--- config.mk ---
export PLATFORM = ihp-sg13g2
export DESIGN_NAME = cpu_run_ctrl
export DESIGN_NICKNAME = d
export VERILOG_FILES = /design/src/rtl/cpu_run_ctrl.sv
export SDC_FILE = /design/constraint.sdc
export NUM_CORES = 1
export LEC_CHECK = 0
export BUFFER_PORTS_ARGS = -buffer_cell sg13g2_buf_2
export CELL_PAD_IN_SITES_DETAIL_PLACEMENT = 0
export CELL_PAD_IN_SITES_GLOBAL_PLACEMENT = 1
export CORE_ASPECT_RATIO = 2
export CORE_UTILIZATION = 40
export CTS_CLUSTER_DIAMETER = 200
export DETAILED_ROUTE_END_ITERATION = 10
export HOLD_SLACK_MARGIN = 0.12
export PLACE_DENSITY_LB_ADDON = 0.1
export SETUP_SLACK_MARGIN = 0.02
export SLEW_MARGIN = 0
export SYNTH_ARGS = -nofsm -noshare
export SYNTH_HDL_FRONTEND = slang
export SYNTH_SLANG_ARGS = --single-unit
--- constraint.sdc ---
create_clock -name clk -period 1.8 [get_ports clk]
set_input_delay 0 -clock clk [delete_from_list [all_inputs] [get_ports clk]]
set_output_delay 0 -clock clk [all_outputs]
set_load 0.005 [all_outputs]
--- src/rtl/cpu_run_ctrl.sv ---
// Run controller for the single-cycle RV32 core: sequences the core reset, counts run
// cycles and ends the run on a TOHOST store, a PC self-loop halt or a cycle timeout.
// Optional feature macro: CPU_RUN_CTRL_SIG_EN (rolling signature over RUN-state stores).
module cpu_run_ctrl #(
  parameter int unsigned     XLEN        = 32,
  parameter int unsigned     RST_CYCLES  = 4,
  parameter int unsigned     HALT_CYCLES = 8,
  parameter int unsigned     MAX_CYCLES  = 1000,
  parameter int unsigned     CNT_W       = 32,
  parameter logic [XLEN-1:0] TOHOST_ADDR = 32'h0000_0FFC
) (
  input  logic             clk,
  input  logic             rst,
  input  logic [XLEN-1:0]  pc,
  input  logic             dmem_we,
  input  logic [XLEN-1:0]  dmem_addr,
  input  logic [XLEN-1:0]  dmem_wdata,
  output logic             cpu_rst,
  output logic             running,
  output logic             run_done,
  output logic             run_pass,
  output logic             run_timeout,
  output logic [XLEN-1:0]  fail_code,
  output logic [CNT_W-1:0] cycle_count,
  output logic [XLEN-1:0]  signature
);

  localparam int unsigned HoldW = $clog2(RST_CYCLES + 1);
  localparam int unsigned HaltW = $clog2(HALT_CYCLES + 1);

  typedef enum logic [1:0] {StHold, StRun, StDone} state_e;

  state_e            state_q, state_d;
  logic [HoldW-1:0]  hold_cnt_q, hold_cnt_d;
  logic [HaltW-1:0]  halt_cnt_q, halt_cnt_d;
  logic              cpu_rst_q, cpu_rst_d;
  logic              pass_q, pass_d;
  logic              timeout_q, timeout_d;
  logic [XLEN-1:0]   fail_code_q, fail_code_d;
  logic [CNT_W-1:0]  cycle_cnt_q, cycle_cnt_d;
  logic [XLEN-1:0]   prev_pc_q;

  logic tohost_hit, pc_same, halt_hit, timeout_hit;

  // Termination detectors; a zero TOHOST store is not a report and is ignored.
  assign tohost_hit  = dmem_we && (dmem_addr == TOHOST_ADDR) && (dmem_wdata != '0);
  assign pc_same     = (pc == prev_pc_q);
  // The equal-pc count would reach HALT_CYCLES-1 on this edge.
  assign halt_hit    = pc_same && (halt_cnt_q == HaltW'(HALT_CYCLES - 2));
  assign timeout_hit = (cycle_cnt_q == CNT_W'(MAX_CYCLES - 1));

  // Next-state logic for the HOLD -> RUN -> DONE sequence and the sticky result flags.
  always_comb begin
    state_d     = state_q;
    hold_cnt_d  = hold_cnt_q;
    halt_cnt_d  = halt_cnt_q;
    cpu_rst_d   = cpu_rst_q;
    pass_d      = pass_q;
    timeout_d   = timeout_q;
    fail_code_d = fail_code_q;
    cycle_cnt_d = cycle_cnt_q;
    unique case (state_q)
      StHold: begin
        halt_cnt_d = '0;
        if (hold_cnt_q == HoldW'(RST_CYCLES - 1)) begin
          state_d   = StRun;
          cpu_rst_d = 1'b1;
        end else begin
          hold_cnt_d = HoldW'(hold_cnt_q + 1'b1);
        end
      end
      StRun: begin
        if (cycle_cnt_q != '1) cycle_cnt_d = cycle_cnt_q + 1'b1;
        halt_cnt_d = pc_same ? HaltW'(halt_cnt_q + 1'b1) : '0;
        // Priority: TOHOST report, then halt, then timeout; only one outcome recorded.
        if (tohost_hit) begin
          state_d     = StDone;
          pass_d      = (dmem_wdata == XLEN'(1));
          fail_code_d = (dmem_wdata == XLEN'(1)) ? '0 : (dmem_wdata >> 1);
        end else if (halt_hit) begin
          state_d = StDone;
        end else if (timeout_hit) begin
          state_d   = StDone;
          timeout_d = 1'b1;
        end
      end
      StDone: ;
      default: state_d = StHold;
    endcase
  end

  // State and result registers with synchronous active-low reset.
  always_ff @(posedge clk) begin
    if (!rst) begin
      state_q     <= StHold;
      hold_cnt_q  <= '0;
      halt_cnt_q  <= '0;
      cpu_rst_q   <= 1'b0;
      pass_q      <= 1'b0;
      timeout_q   <= 1'b0;
      fail_code_q <= '0;
      cycle_cnt_q <= '0;
      prev_pc_q   <= '0;
    end else begin
      state_q     <= state_d;
      hold_cnt_q  <= hold_cnt_d;
      halt_cnt_q  <= halt_cnt_d;
      cpu_rst_q   <= cpu_rst_d;
      pass_q      <= pass_d;
      timeout_q   <= timeout_d;
      fail_code_q <= fail_code_d;
      cycle_cnt_q <= cycle_cnt_d;
      prev_pc_q   <= pc;
    end
  end

`ifdef CPU_RUN_CTRL_SIG_EN
  logic [XLEN-1:0] sig_q, sig_d;

  // Rotate-left-and-fold every store seen while running, including TOHOST.
  always_comb begin
    sig_d = sig_q;
    if (state_q == StRun && dmem_we) begin
      sig_d = {sig_q[XLEN-2:0], sig_q[XLEN-1]} ^ dmem_wdata ^ dmem_addr;
    end
  end

  // Signature register.
  always_ff @(posedge clk) begin
    if (!rst) sig_q <= '0;
    else      sig_q <= sig_d;
  end

  assign signature = sig_q;
`else
  assign signature = '0;
`endif

  assign cpu_rst     = cpu_rst_q;
  assign running     = (state_q == StRun);
  assign run_done    = (state_q == StDone);
  assign run_pass    = pass_q;
  assign run_timeout = timeout_q;
  assign fail_code   = fail_code_q;
  assign cycle_count = cycle_cnt_q;

endmodule

==> results.toml, run 1 <==
[power_and_ir_drop]
power_w = 0.005658
vdd_drop_max_uv = 3869
powerDensity_nw_per_um2 = 392.9
leakage_nw = 716.8

[placed_design]
gp_congestion = 0.5763
dp_hpwl_mm = 18.92
dpl.cell_count = 884
io_buffers = 166
pre_cts_slack_ns = 0.1832

[clock_tree]
cts_inserted_buffers = 17
htreeDepth = 4
cts_setup_buffers = 0
clkSlewWorstSetupHoldPaths_ns = 0.03
clockBufferDepth = 2
root_buffer = "buf_8"
cts.sinks = 107
clk-insertion-delay-late_ns = 0.30
cts_tree = "built"

[floorplanning]
core.rowCount = 58
tap_cells = 0
core_area_sq_um = 24410
fp.dieArea_sq_um = 38060
die_y_um = 258.9
die_w_um = 147.0
ios = 200
initial_core_util_pct = 41.08

[critical_path]
cp.arrival_ns = 1.81
critPathRequiredTime_ns = 1.98
path_max_fanout = 5
start_kind = "register"
rr_worst_depth = 8
path_class = "register to register"
cp-end-kind = "register"
reg2reg_to = "state_q[1]"
crit_chain = "nand4_1 -> buf_1 -> or2_1 -> nand3b_1 -> nor4_1 -> a221oi_1 -> a21oi_1 -> dlygate4sd3_1"
r2r_setup_slack_ns = 0.17
regToRegStartpoint = "cycle_count[7]"
cp_slowest_cell = "dlygate4sd3_1"
critical_path.max_stage_delay_ns = 0.37

[timing]
skew_ns = 0.006686
slew_headroom_pct = 88.55
timing.final.crit_share_pct = 90.42
drv_fanout = 1
finalSetupTns_ns = 0
setup_viol = 0
maxSlewViolCount = 0
hold_slack_ns = 0.2230
finalCriticalPeriod_ns = 1.628
hold_viol_final = 0
fin_ws_ns = 0.1725
rsz0062_at_grt = "no"
max_freq_ghz = 0.6144
worst_pin_slew_ns = 0.2870

[yosys]
yosysMostFrequentCell = "dfrbpq_1"
yosysTopAreaCellShare_pct = 52.26
synth_common_cells = "dfrbpq_1 (107), buf_1 (51), nand2_1 (48), a21oi_1 (46), xnor2_1 (45)"
yosysUniqueCellTypes = 34
synth.area.top_cells = "dfrbpq_1 (52%), xnor2_1 (6.5%), a21oi_1 (4.2%)"
syn_area_sq_um = 10030
ys.flop_type = "dfrbpq_1"
synth_area_leader_cell = "dfrbpq_1"
netlist_instances = 600
ys_seq_elements = 107
syn_area_per_cell_sq_um = 16.72
ys_seq_area_share_pct = 52.26
synth_warnings = 1

[route]
via_per_inst = 5.097
drtIter0Drc = 204
drc = 0
ant_nets = 0
wl_mm = 23.97
dr.pass1.iters = 4
via_count = 5031
routedWlPerCell_um = 24.28

[global_routing]
antenna_found_initial = 0
grt_pass1_wl_mm = 36.75
grt_pass1_vias = 5349
track_usage_pct = 8.620
gr-total-overflow = 0
grt_max_degree = 17

[final_layout]
multi_input_comb_area_sq_um = 4079
fillers = 1308
syn_to_final_growth_pct = 43.56
seq_area_sq_um = 5242
layout.nets = 1083
drive_gt1_share_pct = 19.15
diodes = 0
instances_no_fill = 987

[outcome]
failed_checks = "fanout limit"
status = "complete, but fails checks"

[hold_path]
hold_end = "state_q[0]"
hold_class = "primary input to register"
hp-start = "dmem_addr[11]"
whs_path_depth = 6

[run]
cap_violations = 0
-- how the worst max path moves through the flow --
stage / slack, ns / to / from / cells after the start
6_report: 0.17 / state_q[1] / cycle_count[7] / 8
5_1_grt: 0.03 / fail_code[13] / dmem_addr[16] / 10
3_3_place_gp: 0.26 / cycle_count[30] / cycle_count[10] / 6
3_5_place_dp: 0.18 / fail_code[13] / dmem_addr[26] / 9
2_1_floorplan: 0.41 / cycle_count[30] / cycle_count[19] / 7
4_1_cts: 0.17 / fail_code[13] / dmem_wdata[11] / 10
-- cell usage in the layout, fill, tap and decap left out, types with 16 or more instances in the layout --
master,instances
buf_2,167
dfrbpq_1,107
tiehi,107
dlygate4sd3_1,81
nand2_1,48
a21oi_1,46
xnor2_1,45
buf_1,45
and2_1,40
nand2b_1,40
nor2_1,38
tielo,33
nor4_1,30
nand4_1,27
inv_1,21
nor3_1,18
buf_16,16
-- registers in the layout, indices dropped and copies added (netlist names) --
signal / flops
hold_cnt_q: 3
cycle_count: 32
prev_pc_q: 32
run_pass: 1
halt_cnt_q: 4
cpu_rst: 1
run_timeout: 1
fail_code: 31
state_q: 2
-- logic make-up (layout without fill, tap and decap cells) --
group / count (synthesis) / in the layout / share of synthesized area [%]
AO/OA/AOI/OAI: 65 / 65 / 6.131
other: 2 / 140 / 0.1447
XOR/XNOR: 53 / 53 / 7.670
AND/OR/NAND/NOR: 289 / 289 / 26.86
flip-flops: 107 / 107 / 52.26
buffers and inverters: 84 / 333 / 6.928
-- repair_timing --
item,CTS,global route
gates resized for setup,0,0
endpoints found under the hold margin,74,0
hold buffers,81,0
-- routing by layer --
layer / global-route usage [%] / wire length [um] / vias to the layer above
Metal1: - / - / 2719
Metal4: 0.8527 / 829 / 0
Metal2: 22.40 / 13160 / 2223
Metal3: 12.54 / 9975 / 89
Metal5: 0 / 0 / -
-- area by class of cell --
| class | instances | share of cell area, % |
|---|---|---|
| clock inverter | 5 | 0.1890 |
| sequential | 107 | 36.40 |
| inverter | 17 | 0.6804 |
| clock buffer | 17 | 5.204 |
| tie | 140 | 7.056 |
| multi-input combinational | 407 | 28.33 |
| timing repair buffer | 294 | 22.14 |
-- critical path, delay by kind of cell, from the launching register on --
family,cells,cell delay (ns)
DFF,1,0.21
buffers and inverters,2,0.54
AOI/OAI and AO/OA,2,0.19
and+or+nand+nor,4,0.55
-- where the power goes --
part,switching [W],internal (W),total [W]
sequential,0.0000151,0.00327,0.00328
combinational,0.000150,0.000202,0.000352
clock,0.000686,0.00134,0.00202
total,0.000851,0.00481,0.00566
-- per-stage QoR --
step | utilization (%) | area, sq um
3_3_place_gp | 50.38 | 12300
3_5_place_dp | 50.38 | 12300
4_1_cts | 58.98 | 14400
6_report | 58.98 | 14400
2_1_floorplan | - | 11030
5_1_grt | 58.98 | 14400
(Power assumes the default switching activity.)
==> run 2: changes to the inputs <==
Settings changed: BUFFER_PORTS_ARGS -buffer_cell sg13g2_buf_2 to unset, CTS_BUF_LIST set to sg13g2_buf_4 sg13g2_buf_8, DONT_BUFFER_PORTS set to 1.
==> results.toml, run 2 (synthesis results as in run 1) <==
[critical_path]
cp-end-kind = "register"
path_class = "primary input to register"
start_kind = "primary input"
critPathRequiredTime_ns = 1.90
cp.arrival_ns = 1.72
path_max_fanout = 8

[outcome]
failed_checks = "fanout limit"
status = "complete, but fails checks"

[timing]
rsz0062_at_grt = "no"
skew_ns = 0.005252
maxSlewViolCount = 0
timing.final.crit_share_pct = 89.94
max_freq_ghz = 0.6177
setup_viol = 0
worst_pin_slew_ns = 0.2972
drv_fanout = 1
finalSetupTns_ns = 0
hold_viol_final = 0
fin_ws_ns = 0.1811
finalCriticalPeriod_ns = 1.619
slew_headroom_pct = 88.15

[final_layout]
final_core_util_pct = 52.46
fillers = 1391
layout.nets = 933
diodes = 0
drive_gt1_share_pct = 2.628
instances_no_fill = 837
final_cell_area_sq_um = 12810
syn_to_final_growth_pct = 27.69
final_cell_mix = "dfrbpq_1 (107), tiehi (107), dlygate4sd3_1 (99)"

[power_and_ir_drop]
leakage_nw = 789.5
vdd_drop_max_uv = 3559
powerDensity_nw_per_um2 = 379.0

[clock_tree]
clk-insertion-delay-late_ns = 0.23
clockBufferDepth = 2
post_cts_resized = 0
root_buffer = "buf_8"
htreeDepth = 4
cts.sinks = 107
cts_tree = "built"
cts_setup_buffers = 0
clkSlewWorstSetupHoldPaths_ns = 0.03
cts_inserted_buffers = 17

[route]
routedWlPerCell_um = 28.16
drtIter0Drc = 223
via_count = 4553
dr.pass1.iters = 6
via_per_inst = 5.440
drc = 0
ant_nets = 0
wl_mm = 23.57

[global_routing]
antenna_found_initial = 0
grt_pass1_vias = 4716
grt_max_degree = 34
gr-total-overflow = 0
grt_pass1_wl_mm = 35.30
track_usage_pct = 8.480

[floorplanning]
die_y_um = 258.9
fp.dieArea_sq_um = 38060
initial_core_util_pct = 41.08
core.rowCount = 58
die_w_um = 147.0
ios = 200
core_area_sq_um = 24410
tap_cells = 0

[placed_design]
pre_cts_slack_ns = 0.2225
io_buffers = 0
dp_hpwl_mm = 17.96
dpl.cell_count = 714
gp_congestion = 0.5865
dpl_cell_area_sq_um = 10750

[run]
cap_violations = 0

[hold_path]
hold_class = "primary input to register"
-- run 2: layout make-up --
cell class | instances | area, sq um | share of cell area (%)
Clock buffer | 17 | 401.0 | 3.131
Clock inverter | 5 | 27.22 | 0.2125
Inverter | 17 | 97.98 | 0.7650
Multi-Input combinational cell | 407 | 4079 | 31.85
Sequential cell | 107 | 5242 | 40.93
Tie cell | 140 | 1016 | 7.933
Timing Repair Buffer | 144 | 1945 | 15.19
-- run 2: worst paths after layout --
path	to	startpoint	slack [ns]	cells after the start
max reg2reg	cycle_count[30]	cycle_count[18]	0.23	6
min	state_q[1]	pc[12]	0.13	5
max	fail_code[15]	dmem_wdata[31]	0.18	9
min reg2reg	hold_cnt_q[2]	hold_cnt_q[2]	0.29	1
-- run 2: metrics by stage --
step           hold WS (ns)  total power (W)
2_1_floorplan       0.08654         0.003439
3_3_place_gp        0.08758         0.003440
3_5_place_dp        0.08797         0.003444
4_1_cts              0.1225         0.004889
5_1_grt              0.1427         0.005024
6_report             0.1284         0.004854
-- run 2: critical path, stage by stage --
cell	delay (ns)
dlygate4sd3_1	0.40
nor4_1	0.20
nand4_1	0.22
or3_1	0.26
and4_1	0.13
buf_1	0.16
buf_1	0.17
nand2b_1	0.11
a21oi_1	0.08
-- run 2: report_power, final --
group	total (W)	switching, W	internal (W)
Combinational	0.000283	0.000114	0.000169
Clock	0.00129	0.000595	0.000698
Sequential	0.00328	0.0000165	0.00326
-- run 2: per-layer routing --
layer	routed length, um	GRT usage [%]
Metal3	10120	12.22
Metal4	961	0.3167
Metal5	0	0
Metal2	12490	22.71
-- run 2: what timing repair did --
item | CTS | global route
endpoints found under the hold margin | 77 | 0
hold buffers | 99 | 0
endpoints found under the setup margin | 0 | 2
==> run 3: changes to the inputs <==
--- a/config.mk
+++ b/config.mk
@@ -6,4 +6,5 @@
 export NUM_CORES = 1
 export LEC_CHECK = 0
+export CAP_MARGIN = 20
 export CELL_PAD_IN_SITES_DETAIL_PLACEMENT = 0
 export CELL_PAD_IN_SITES_GLOBAL_PLACEMENT = 1
@@ -15,5 +16,5 @@
 export DONT_BUFFER_PORTS = 1
 export HOLD_SLACK_MARGIN = 0.12
-export PLACE_DENSITY_LB_ADDON = 0.1
+export PLACE_DENSITY = 0.79
 export SETUP_SLACK_MARGIN = 0.02
 export SLEW_MARGIN = 0
==> constraint.sdc (replaced) <==
create_clock -name clk -period 1.8 [get_ports clk]
set_input_delay 0 -clock clk [delete_from_list [all_inputs] [get_ports clk]]
set_output_delay 0 -clock clk [all_outputs]
set_load 0.1 [all_outputs]
==> results.toml, run 3 (synthesis results as in run 1) <==
[outcome]
status = "complete, but fails checks"
failed_checks = "fanout limit"

[route]
via_per_inst = 5.605
drc = 0
dr.pass1.iters = 4
wl_mm = 23.97
ant_nets = 0
routedWlPerCell_um = 27.87
drtIter0Drc = 322
via_count = 4820

[timing]
maxSlewViolCount = 0
rsz0062_at_grt = "no"
slew_headroom_pct = 77.89
finalCriticalPeriod_ns = 1.705
setup_viol = 0
timing.final.crit_share_pct = 94.71
max_freq_ghz = 0.5866
finalSetupTns_ns = 0
skew_ns = 0.006233
hold_viol_final = 0
worst_pin_slew_ns = 0.5544
drv_fanout = 1
fin_ws_ns = 0.09517

[clock_tree]
clkSlewWorstSetupHoldPaths_ns = 0.03
cts_tree = "built"
root_buffer = "buf_8"
cts_inserted_buffers = 17
htreeDepth = 4
clockBufferDepth = 2
cts.sinks = 107
clk-insertion-delay-late_ns = 0.23

[critical_path]
critical_path.max_stage_delay_ns = 0.39
critPathRequiredTime_ns = 1.90
cpMostUsedCell = "buf_1"
crit_chain = "dlygate4sd3_1 -> nor4_1 -> nand4_1 -> buf_2 -> or3_1 -> and4_1 -> buf_1 -> buf_1 -> nand2b_1 -> a21oi_1"
cp-end-kind = "register"
cp_slowest_cell = "dlygate4sd3_1"
start_kind = "primary input"
cp.arrival_ns = 1.80
path_class = "primary input to register"
path_max_fanout = 8

[global_routing]
grt_pass1_vias = 4900
grt_max_degree = 34
grt_pass1_wl_mm = 36.26
gr-total-overflow = 0
antenna_found_initial = 0
track_usage_pct = 8.596

[placed_design]
dp_hpwl_mm = 17.76
gp_congestion = 0.6156
dpl.cell_count = 734
io_buffers = 0
pre_cts_slack_ns = 0.1600

[run]
cap_violations = 0

[floorplanning]
fp.dieArea_sq_um = 38060
tap_cells = 0
core.rowCount = 58
die_y_um = 258.9
initial_core_util_pct = 41.08
die_w_um = 147.0
core_area_sq_um = 24410
ios = 200

[final_layout]
instances_no_fill = 860
layout.nets = 956
fillers = 1311
diodes = 0
final_cell_mix = "dfrbpq_1 (107), tiehi (107), dlygate4sd3_1 (101)"
seq_area_sq_um = 5242
syn_to_final_growth_pct = 29.68
multi_input_comb_area_sq_um = 4090
drive_gt1_share_pct = 2.907

[power_and_ir_drop]
powerDensity_nw_per_um2 = 383.7
power_w = 0.004991
leakage_nw = 791.8
vdd_drop_max_uv = 3494

[hold_path]
hold_class = "primary input to register"
[run 3: path summary, 6_finish.rpt]
check | from | end | slack, ns | cells past startpoint
max | dmem_wdata[8] | fail_code[15] | 0.1 | 10
min | pc[25] | state_q[1] | 0.14 | 5
max reg2reg | cycle_count[8] | cycle_count[30] | 0.17 | 6
min reg2reg | hold_cnt_q[2] | hold_cnt_q[2] | 0.29 | 1
[run 3: timing repair]
action	in CTS	in global routing
hold buffers	100	1
gates resized for setup	0	1
hold endpoints to repair	75	1
endpoints found under the setup margin	0	14
setup buffers	0	1
[run 3: stage by stage]
stage | util (%) | cell area, sq um | hold slack, ns
2_1_floorplan | - | 11030 | 0.08654
3_3_place_gp | 44.63 | 10900 | 0.08817
3_5_place_dp | 44.63 | 10900 | 0.08795
4_1_cts | 53.07 | 12960 | 0.1206
5_1_grt | 53.28 | 13010 | 0.1488
6_report | 53.28 | 13010 | 0.1380
[run 3: final cells by class]
| cell class | instances | share of cell area, % |
|---|---|---|
| clock buffers | 17 | 3.083 |
| clock inverters | 5 | 0.2092 |
| inverters | 17 | 0.7532 |
| multi-input cells | 407 | 31.44 |
| flip-flops and latches | 107 | 40.30 |
| tie cells | 140 | 7.811 |
| repair buffers | 167 | 16.40 |
[run 3: worst max-delay path: cells and delay by family]
family                 cells  cell delay [ns]
buffers and inverters      4             0.82
AOI/OAI and AO/OA          1             0.10
and+or+nand+nor            5             0.87
[run 3: power breakdown]
part,switching [W],internal [W]
Combinational,0.000262,0.000171
Sequential,0.0000225,0.00326
Clock,0.000575,0.000697
Total,0.000859,0.00413
[run 3: routing by layer]
| metal | routed length [um] | vias to the layer above | GRT usage [%] |
|---|---|---|---|
| Metal1 | - | 2473 | - |
| Metal4 | 807 | 0 | 0.3533 |
| Metal2 | 13530 | 2218 | 23.57 |
| Metal3 | 9629 | 129 | 11.95 |
| Metal5 | 0 | - | 0 |
